### config.mk
export PLATFORM = ihp-sg13g2
export DESIGN_NAME = mem_port_arbiter
export DESIGN_NICKNAME = d
export VERILOG_FILES = /design/src/rtl/common_pkg.sv /design/src/rtl/mem_port_arbiter_fairness.sv /design/src/rtl/mem_port_arbiter.sv
export SDC_FILE = /design/constraint.sdc
export NUM_CORES = 1
export LEC_CHECK = 0
export ABC_AREA = 0
export BUFFER_PORTS_ARGS = -buffer_cell sg13g2_buf_2
export CAP_MARGIN = 20
export CORE_UTILIZATION = 46
export CTS_BUF_LIST = sg13g2_buf_16
export CTS_CLUSTER_SIZE = 5
export DETAILED_ROUTE_END_ITERATION = 10
export HOLD_SLACK_MARGIN = 0.08
export PLACE_DENSITY = 0.86
export RECOVER_POWER = 50
export SLEW_MARGIN = 20
export SYNTH_ARGS = -nofsm -noshare
export SYNTH_HDL_FRONTEND = slang
export SYNTH_SLANG_ARGS = --single-unit
### constraint.sdc
create_clock -name clk -period 1 [get_ports clk]
set_input_delay 0.15 -clock clk [delete_from_list [all_inputs] [get_ports clk]]
set_output_delay 0.15 -clock clk [all_outputs]
set_load 0.01 [all_outputs]
### src/rtl/common_pkg.sv
// common: shared bus/memory request and response types plus arbiter state encoding
package common;
  typedef struct packed {
    logic        valid;
    logic [63:0] addr;
  } ibus_req_t;
  typedef struct packed {
    logic        addr_ok;
    logic        data_ok;
    logic [31:0] data;
  } ibus_resp_t;
  typedef struct packed {
    logic        valid;
    logic [63:0] addr;
    logic [2:0]  size;
    logic [7:0]  strobe;
    logic [63:0] data;
  } dbus_req_t;
  typedef struct packed {
    logic        addr_ok;
    logic        data_ok;
    logic [63:0] data;
  } dbus_resp_t;
  typedef struct packed {
    logic        valid;
    logic        is_write;
    logic [63:0] addr;
    logic [2:0]  size;
    logic [7:0]  strobe;
    logic [63:0] data;
  } mem_req_t;
  typedef struct packed {
    logic        addr_ok;
    logic        data_ok;
    logic [63:0] data;
  } mem_resp_t;
  typedef enum logic [1:0] {IDLE, REQ, WAIT, RESP} arb_state_t;
  localparam logic [2:0] MSIZE4 = 3'b010;
  localparam logic [2:0] MSIZE8 = 3'b011;
endpackage

### src/rtl/mem_port_arbiter_fairness.sv
// arb_fairness: dbus-first grant decision with a streak limit that lets a waiting ibus through
module arb_fairness #(
  parameter int MAX_D_STREAK = 4
) (
  input  logic clk,
  input  logic reset,
  input  logic i_valid,
  input  logic d_valid,
  input  logic arb_en,
  output logic grant_i,
  output logic grant_d
);
  localparam int W = $clog2(MAX_D_STREAK + 1);
  localparam logic [W-1:0] MAX = W'(MAX_D_STREAK);
  logic [W-1:0] streak;
  assign grant_d = arb_en && d_valid && (!i_valid || streak < MAX);
  assign grant_i = arb_en && i_valid && !grant_d;
  // streak counts dbus wins only while ibus is kept waiting
  always_ff @(posedge clk) begin
    if (reset) streak <= '0;
    else if (grant_d) streak <= i_valid ? streak + W'(1) : '0;
    else if (grant_i) streak <= '0;
  end
endmodule

### src/rtl/mem_port_arbiter.sv
// mem_port_arbiter: shares one downstream memory port between ibus and dbus, one transaction at a time
module mem_port_arbiter
  import common::*;
#(
  parameter int MAX_D_STREAK = 4
) (
  input  logic       clk,
  input  logic       reset,
  input  ibus_req_t  ireq,
  output ibus_resp_t iresp,
  input  dbus_req_t  dreq,
  output dbus_resp_t dresp,
  output mem_req_t   oreq,
  input  mem_resp_t  oresp
);
  arb_state_t  state;
  logic        owner_i;
  mem_req_t    req;
  logic [63:0] rdata;
  logic        grant_i, grant_d;
  arb_fairness #(.MAX_D_STREAK(MAX_D_STREAK)) u_fair (
    .clk(clk),
    .reset(reset),
    .i_valid(ireq.valid),
    .d_valid(dreq.valid),
    .arb_en(state == IDLE),
    .grant_i(grant_i),
    .grant_d(grant_d)
  );
  // outputs are pure decodes of state and latched registers
  always_comb begin
    oreq = req;
    oreq.valid = state == REQ;
    iresp = (state == RESP && owner_i) ? '{1'b1, 1'b1, req.addr[2] ? rdata[63:32] : rdata[31:0]} : '0;
    dresp = (state == RESP && !owner_i) ? '{1'b1, 1'b1, rdata} : '0;
  end
  // arbitrate in IDLE, then hold the grant until downstream returns data
  always_ff @(posedge clk) begin
    if (reset) begin
      state <= IDLE;
      owner_i <= 1'b0;
      req <= '0;
      rdata <= '0;
    end else begin
      case (state)
        IDLE: begin
          if (grant_d) begin
            owner_i <= 1'b0;
            req <= '{1'b0, |dreq.strobe, dreq.addr, dreq.size, dreq.strobe, dreq.data};
            state <= REQ;
          end else if (grant_i) begin
            owner_i <= 1'b1;
            req <= '{1'b0, 1'b0, ireq.addr, MSIZE4, 8'h00, 64'h0};
            state <= REQ;
          end
        end
        REQ: begin
          if (oresp.addr_ok) begin
            state <= oresp.data_ok ? RESP : WAIT;
            if (oresp.data_ok) rdata <= oresp.data;
          end
        end
        WAIT: begin
          if (oresp.data_ok) begin
            state <= RESP;
            rdata <= oresp.data;
          end
        end
        RESP: state <= IDLE;
      endcase
    end
  end
endmodule
### Yosys cells after proc, flatten, opt, wreduce, memory -nomap -nowiden

Index checks and enable logic that the tools add are counted.

| storage, ports and cells | value |
|---|---|
| flip-flop bits (word level) | 210 |
| ROM bits | 0 |
| RAM bits | 0 |
| memories | 0 |
| bits in latches | 0 |
| logic and storage cells | 53 |

| cells by class | value |
|---|---|
| bitwise logic cells | 0 |
| mux-type cells | 19 |
| shift-type cells | 0 |
| div/mod/pow operators | 0 |
| equal/unequal tests | 6 |
| $mul | 0 |
| add/sub/neg operators | 1 |
| reduce and logical (&&, ||, !) cells | 17 |
| order comparisons | 1 |

Operator list:

| kind | number |
|---|---|
| 140-bit 2-to-1 mux | 2 |
| 64-bit 2-to-1 mux | 2 |
| 64-bit one-hot mux with 2 select lines | 1 |
| 66-bit 2-to-1 mux | 1 |
| 34-bit 2-to-1 mux | 1 |
| 32-bit 2-to-1 mux | 1 |
| 3-bit 2-to-1 mux | 3 |
| 2-bit 2-to-1 mux | 4 |
| 2-bit one-hot mux with 4 select lines | 1 |
| 8-bit OR reduction | 1 |
| 1-bit logical AND | 6 |
| 2-bit == test (second input constant) | 2 |
| 2-bit AND reduction | 2 |
| 2-bit nonzero test | 2 |
| 3-bit by 1-bit adder with 3-bit output (second input constant) | 1 |
| 1-bit logical NOT | 3 |
| 3-bit less-than comparator (second input constant) | 1 |
| 1-bit 2-to-1 mux | 3 |
| 3-bit != test (second input constant) | 1 |
| 3-bit AND reduction | 1 |
| 2-bit by 1-bit == test with 1-bit output (second input constant) | 1 |
| 2-bit logical NOT | 1 |
| 2-bit by 1-bit != test with 1-bit output (second input constant) | 1 |
| 2-bit != test (second input constant) | 1 |
| 1-bit logical OR | 1 |

### Depth between registers and ports, before layout

Gate-level depths: netlist of the first run.

| depth | value |
|---|---|
| word-level depth | 8 |
| gate-level depth with buffers | 8 |
| depth with buffers taken out | 4 |

### Cells and area by module

A second synthesis of the first run with hierarchy kept.

| second synthesis, totals | value |
|---|---|
| cells, all modules | 1107 |
| area, all modules | 18809.2 um^2 |

Modules (own cells, without submodules):

| module | cells each | seq. area each (um^2) | instances | area each (um^2) |
|---|---|---|---|---|
| mem_port_arbiter | 1083 | 10140.7 | 1 | 18468.1 |
| arb_fairness | 24 | 147.0 | 1 | 341.1 |

### Worst setup path before layout of the first run

OpenSTA, ideal clock, no wires.

| timing path | value |
|---|---|
| path kind | reg2reg |
| start point | reg state[1] |
| end point | reg req, in the netlist oreq[64] |
| arrival | 845 ps |
| slack | 33 ps |
| cell stages (with the launch flop) | 9 |
| cell sequence | dfrbpq_1 > buf_8 > nor2_2 > and3_2 > buf_16 > buf_16 > buf_16 > a22oi_1 > nor2_1 |

| between the ends | value |
|---|---|
| longest elaborated chain between the ends | 7 |

RTL lines:

| what | RTL line | source |
|---|---|---|
| start, declared | mem_port_arbiter.sv:16 | `arb_state_t state;` |
| start signal, assigned | mem_port_arbiter.sv:59 | `state <= oresp.data_ok ? RESP : WAIT;` |
| 2-bit logical NOT * | mem_port_arbiter.sv:26, mem_port_arbiter.sv:45 |  |
| 1-bit logical AND (2 in series) | mem_port_arbiter_fairness.sv:16 | `assign grant_d = arb_en && d_valid && (!i_valid \|\| streak < MAX);` |
| 1-bit logical NOT | mem_port_arbiter_fairness.sv:17 | `assign grant_i = arb_en && i_valid && !grant_d;` |
| 1-bit logical AND | mem_port_arbiter_fairness.sv:17 |  |
| 2-bit nonzero test (no line) | n/a |  |
| 2-bit AND reduction (no line) | n/a |  |
| end signal, assigned | mem_port_arbiter.sv:49 | `req <= '{1'b0, \|dreq.strobe, dreq.addr, dreq.size, dreq.strobe, dreq.data};` |
| end signal, assigned | mem_port_arbiter.sv:53 | `req <= '{1'b0, 1'b0, ireq.addr, MSIZE4, 8'h00, 64'h0};` |
| end, declared | mem_port_arbiter.sv:18 | `mem_req_t req;` |

Mark *: on every way between the ends. The rest lies on a longest branch, timed or not.
A chain may end at the register's enable or synchronous reset.

==> results of run 1 <==
## critical path: cells and delay by family, from the launching register on
family	cells	cell delay (ns)
and+or+nand+nor	2	0.17
buffers and inverters	5	0.49
DFF	1	0.20
## power breakdown
group / switching, mW / internal [mW] / total, mW
Sequential: 0.303 / 12.2 / 12.5
Clock: 3.48 / 8.26 / 11.7
Combinational: 2.50 / 2.05 / 4.54
## sequential cells by signal, indices dropped and copies added (netlist names)
register / cells
rdata: 64
owner_i: 1
state: 2
u_fair.streak: 3
oreq: 140
## layout make-up
| cell class | instances | area [um2] | share of cell area [%] |
|---|---|---|---|
| inverter | 131 | 726 | 2.08 |
| sequential | 210 | 10300 | 29.5 |
| clock buffer | 57 | 2590 | 7.40 |
| multi-input combinational | 957 | 9600 | 27.5 |
| timing repair buffer | 894 | 10200 | 29.2 |
| tie | 210 | 1520 | 4.36 |
## layout by cell type (no fill, tap or decap), types with 36 or more instances in the layout
cell and n:
buf_1 184, a21oi_2 47, dlygate4sd3_1 50, tiehi 210, buf_2 515, buf_8 109, dfrbpq_1 205, nand2_1 113
buf_16 66, a22oi_1 169, inv_1 130, nor3_2 58, o21ai_1 200, nor2_1 57, a21oi_1 179, nand2b_1 36
## per-layer routing
| layer | part of all wire, % | wire [um] | global-route usage, % |
|---|---|---|---|
| Metal5 | 0.48 | 436 | 0.0335 |
| Metal2 | 45 | 41400 | 42.0 |
| Metal4 | 14 | 13000 | 4.00 |
| Metal3 | 40 | 36500 | 24.7 |
## cells by family after synthesis
family | count (synthesis) | share of synthesized area (%)
buffers and inverters | 279 | 10.7
muxes | 1 | 0.0850
and+or+nand+nor | 325 | 12.1
DFF | 210 | 48.2
AOI/OAI and AO/OA | 631 | 28.8
other | 1 | 0.0340
## what timing repair did
action                                 4_1_cts  5_1_grt
gates cloned                                 0        0
gates resized for setup                    194      124
pin swaps                                   33       95
setup endpoints to repair                  299      310
setup buffers                               22       19
hold buffers                                48        2
endpoints found under the hold margin       48        2
## Yosys cell counts, drive strengths merged
master,instances
nand3,1
tiehi,1
a221oi,1
a22oi,169
and2,2
and3,3
or2,1
nand3b,1
nand2b,37
nor4,2
buf,148
nor2,82
a21o,35
dfrbpq,210
mux2,1
nor3,65
a21oi,226
inv,131
o21ai,200
nand2,130
nor2b,1
## worst paths after layout
| check | start | end | depth (start not counted) |
|---|---|---|---|
| max | state[0] | dresp[14] | 7 |
| min | dreq[72] | oreq[72] | 3 |
| min reg2reg | oreq[93] | oreq[93] | 2 |
| max reg2reg | state[1] | oreq[130] | 9 |
==> summary.txt, run 1 <==
H-Tree Depth -> 3
Max stage delay on crit path -> 0.20 ns
Antenna violations before repair -> 0
First-pass GRT wire length -> 122 mm
Max-fanout violation count -> 0
Synth area leaders -> dfrbpq_1 48%, a21oi_1 9.6%, a22oi_1 8.6%, o21ai_1 8.5%, nand2_1 4.4%
Setup TNS -> -47.46 ns
Vias in the first global route -> 15.2k
Initial Util -> 46.9%
Routed Antenna Nets -> 0
Synth Register Bits -> 210
Tapcells inserted -> 0
# DRC -> 0
# setup viols final -> 308
Failing checks -> negative setup slack
Hold_ws -> 0.107 ns
Worst EP required -> 0.85 ns
CTS clk-pin slew, worst paths -> 0.02 ns
Pre-antenna DRT Iters -> 5
Worst-Skew Late Latency -> 0.27 ns
Die H -> 250 um
Worst setup margin -> -0.269 ns
Via count of the routed design -> 16.6k
Min Tclk post-route -> 1.27 ns
CTS tree -> done
Core ar. -> 45,500 um2
Max_slew headroom -> 90.1%
Setup crit end kind -> output port
Util after Layout -> 76.7%
Gr ovfl total -> 0
Clk root buf -> buf_16
Reg2reg setup slack -> -0.25 ns
Design area -> 34,900 um2
Hpwl dp -> 56.4 mm
Slowest stage cell, crit path -> dfrbpq_2
Diode count -> 0
Synthesis-to-layout area growth -> 63.6%
Yosys top cell area share -> 48.2%
Largest net degree at the start of global routing -> 9
Final layout net count -> 2,728
Leakage -> 1050 nW
Routed vias/inst -> 6.75
Mapped cell area -> 21,400 um2
Total GRT Usage -> 17.2%
Die area -> 62,700 um2
Setup Skew -> 0.00908 ns
CTS max path bufs -> 3
Tcrit/Tclk final -> 127%
Cell accounting for the most synthesized area -> dfrbpq_1
Non-filler instance count after layout -> 2,459
Share of cells above drive strength 1 -> 35.5%
Dpl ws -> -0.204 ns
Clock Sink Count -> 210
Critical Path, Cell by Cell -> buf_8, nand2_2, buf_8, buf_8, buf_2, nor3_2, buf_2
WS Path Type -> reg -> out
Status -> finished, violations left
Max-slew violations -> 0
Max Cap Viol -> 0
Count of input and output buffers -> 513
Post-synthesis sequential area ratio -> 48.2%
Placed cell areas -> 29,400 um2
Filler cells -> 1,641
Iter 0 DRT Violations -> 1,834
Power per Cell Area -> 823 nW/um2
Post-Route WL -> 91.3 mm
Post-synthesis average cell area -> 14.8 um2
RSZ-0062 raised after global routing -> yes
Maximum clock frequency -> 788 MHz
Dpl cells -> 2,315
Crit path arrival time -> 1.12 ns
Yosys cell types -> 27
Routed len/inst -> 37.1 um
Worst VDD drop -> 0.0164 V
Inserted Clock Buffers -> 51
Post-route total power -> 28.8 mW
Core Rows -> 56
Die width -> 250 um
Cell seen most often among critical-path stages -> buf_8
Hold WC Path Type -> in -> reg
Yosys warning count -> 1
Crit path max fanout -> 5
Syn Inst Count -> 1,447
Worst Tran Pin Value -> 0.249 ns
IO Count -> 514
Final Hold Viols -> 0
Startpoint types -> register
Final GP Congestion -> 0.659
No activity file was read; power rests on OpenSTA's default activity.
==> run 2: changes to the inputs <==
CELL_PAD_IN_SITES_DETAIL_PLACEMENT = 0   (was unset)
CELL_PAD_IN_SITES_GLOBAL_PLACEMENT = 1   (was unset)
CORE_MARGIN = 35   (was unset)
CORE_UTILIZATION = 34   (was 46)
PLACE_DENSITY = 0.85   (was 0.86)
REMOVE_ABC_BUFFERS = 1   (was unset)
==> run 2 against run 1 <==
  * The flow still finishes with violations (negative setup slack)
  * Non-clock buffer count up 117
  * Final cell count up 4.8%
  * Clock skew down 0.0028 ns
  * Setup slack worse by 0.021 ns
  * Total power down 0.71%
  * Sequential power about the same
  * Largest cell class is now non-clock buffers
  * Wire length down 3.4%
  * Die area up 64%
  * Critical path depth unchanged
  * Sequential cell count unchanged
==> summary.txt, run 2 (synthesis results as in run 1) <==
Metal3 routed wirelength -> 34.3 mm
Routed wl Metal4 -> 6.79 mm
Slowest stage cell, crit path -> dfrbpq_2
Vias in the first global route -> 14.6k
Metal2 WL -> 46.9 mm
# setup viols final -> 301
Gr ovfl total -> 0
Min Tclk post-route -> 1.29 ns
First-pass GRT wire length -> 122 mm
WS Path Type -> reg -> out
Hold depth -> 3
Max-slew violations -> 0
Diode count -> 0
Reg2reg setup slack -> -0.23 ns
Share of power burned in registers -> 43.4%
Combinational fraction of design power -> 16.0%
Die width -> 321 um
Max stage delay on crit path -> 0.19 ns
Crit path max fanout -> 7
Most common cell after layout, fill and taps aside -> buf_2
Clock Sink Count -> 210
Leakage -> 1890 nW
Worst Tran Pin Value -> 0.212 ns
IO Count -> 514
Setup crit end kind -> output port
Total GRT Usage -> 10.6%
Final Hold Viols -> 0
Crit path arrival time -> 1.14 ns
Non-filler instance count after layout -> 2,576
Reg-to-reg endpoint -> oreq[8]
CTS clk-pin slew, worst paths -> 0.02 ns
Worst VDD drop -> 0.0276 V
Placed cell areas -> 29,200 um2
Post-route total power -> 28.6 mW
Routed vias/inst -> 5.89
Pre-antenna DRT Iters -> 5
Final layout net count -> 2,845
Count of input and output buffers -> 513
Cell seen most often among critical-path stages -> buf_8
Initial Util -> 34.7%
Critical Path, Cell by Cell -> buf_8, nand3_1, buf_8, buf_16, buf_8, a21oi_2, buf_8
Worst setup margin -> -0.291 ns
Max-fanout violation count -> 0
Hpwl dp -> 68.2 mm
CTS tree -> done
Max reg flops -> 140
Filler cells -> 3,174
R2r startpoint -> state[1]
Routed len/inst -> 34.2 um
Switching share of power -> 20.4%
Routed Antenna Nets -> 0
Tapcells inserted -> 0
Worst EP required -> 0.85 ns
H-Tree Depth -> 3
Iter 0 DRT Violations -> 1,280
Die H -> 321 um
Hold_ws -> 0.121 ns
Largest net degree at the start of global routing -> 9
Final GP Congestion -> 0.614
Int Pwr -> 22.7 mW
Clk root buf -> buf_16
Status -> finished, violations left
Inserted Clock Buffers -> 51
Startpoint types -> register
Antenna violations before repair -> 0
Max Cap Viol -> 0
Hold WC Path Type -> in -> reg
Post-Route WL -> 88.2 mm
Destination of the worst hold path -> rdata[1]
Sw Pwr -> 5.83 mW
Reg2Reg Depth -> 9
RSZ-0062 raised after global routing -> yes
Setup Skew -> 0.00625 ns
Worst-Skew Late Latency -> 0.27 ns
Core ar. -> 61,600 um2
CTS max path bufs -> 3
Tcrit/Tclk final -> 129%
Share of cells above drive strength 1 -> 31.8%
HP Start -> oresp[1]
Failing checks -> negative setup slack
Via count of the routed design -> 15.2k
Core Rows -> 65
Dpl cells -> 2,314
Clk pwr share -> 40.6%
Die area -> 103,000 um2
Power per Cell Area -> 772 nW/um2
Max_slew headroom -> 91.5%
Maximum clock frequency -> 775 MHz
Design area -> 37,000 um2
# DRC -> 0
Most frequent cells in the layout -> 492 x buf_2, 210 x tiehi, 209 x buf_1
Synthesis-to-layout area growth -> 73.2%
[run 2: layout make-up]
| class | count | area [um2] | area share (%) |
|---|---|---|---|
| clock buffers | 57 | 2590 | 6.99 |
| flip-flops and latches | 210 | 10300 | 27.8 |
| tie cells | 210 | 1520 | 4.12 |
| multi-input cells | 957 | 9430 | 25.5 |
| repair buffers | 1011 | 12400 | 33.6 |
| inverters | 131 | 713 | 1.93 |
[run 2: how the worst max path moves through the flow]
stage	startpoint	end	slack, ns	depth (start not counted)
after floorplan	state[1]	dresp[63]	-2.75	3
after global placement	state[1]	dresp[29]	-0.20	5
after detailed placement	state[0]	oreq[32]	-0.24	7
after CTS	state[0]	iresp[0]	-0.33	7
after global routing	state[1]	iresp[0]	-0.40	7
final	state[1]	iresp[0]	-0.29	7
[run 2: metrics by stage]
step	setup slack (ns)	setup TNS [ns]	utilization, %
2_1_floorplan	-2.75	-655.00	-
3_3_place_gp	-0.205	-21.71	47.3
3_5_place_dp	-0.244	-29.69	47.4
4_1_cts	-0.332	-49.08	58.9
5_1_grt	-0.399	-71.04	60.1
6_report	-0.291	-44.32	60.1
[run 2: per-layer routing]
metal	track usage [%]	part of all wire (%)
Metal5	0	0.18
Metal4	1.27	7.7
Metal3	14.9	39
Metal2	27.8	53
[run 2: what timing repair did]
action / CTS / global route
cloned: 0 / 0
setup buffers: 37 / 22
pin swaps: 28 / 111
setup endpoints to repair: 298 / 310
gates resized for setup: 229 / 96
hold buffers: 151 / 2
hold endpoints to repair: 127 / 2
[run 2: power by group through the flow]
stage	sequential, mW	clock (mW)	combinational [mW]
2_1_floorplan	12.6	0	1.29
3_3_place_gp	12.4	0	3.39
3_5_place_dp	12.5	0	3.46
4_1_cts	12.4	11.6	4.27
5_1_grt	12.4	12.0	4.90
6_report	12.4	11.6	4.56
[run 2: critical path: cells and delay by family, from the launching register on]
family,cells,cell delay (ns)
buffers and inverters,5,0.45
flip-flops,1,0.19
AND/OR/NAND/NOR,1,0.13
AO/OA/AOI/OAI,1,0.09
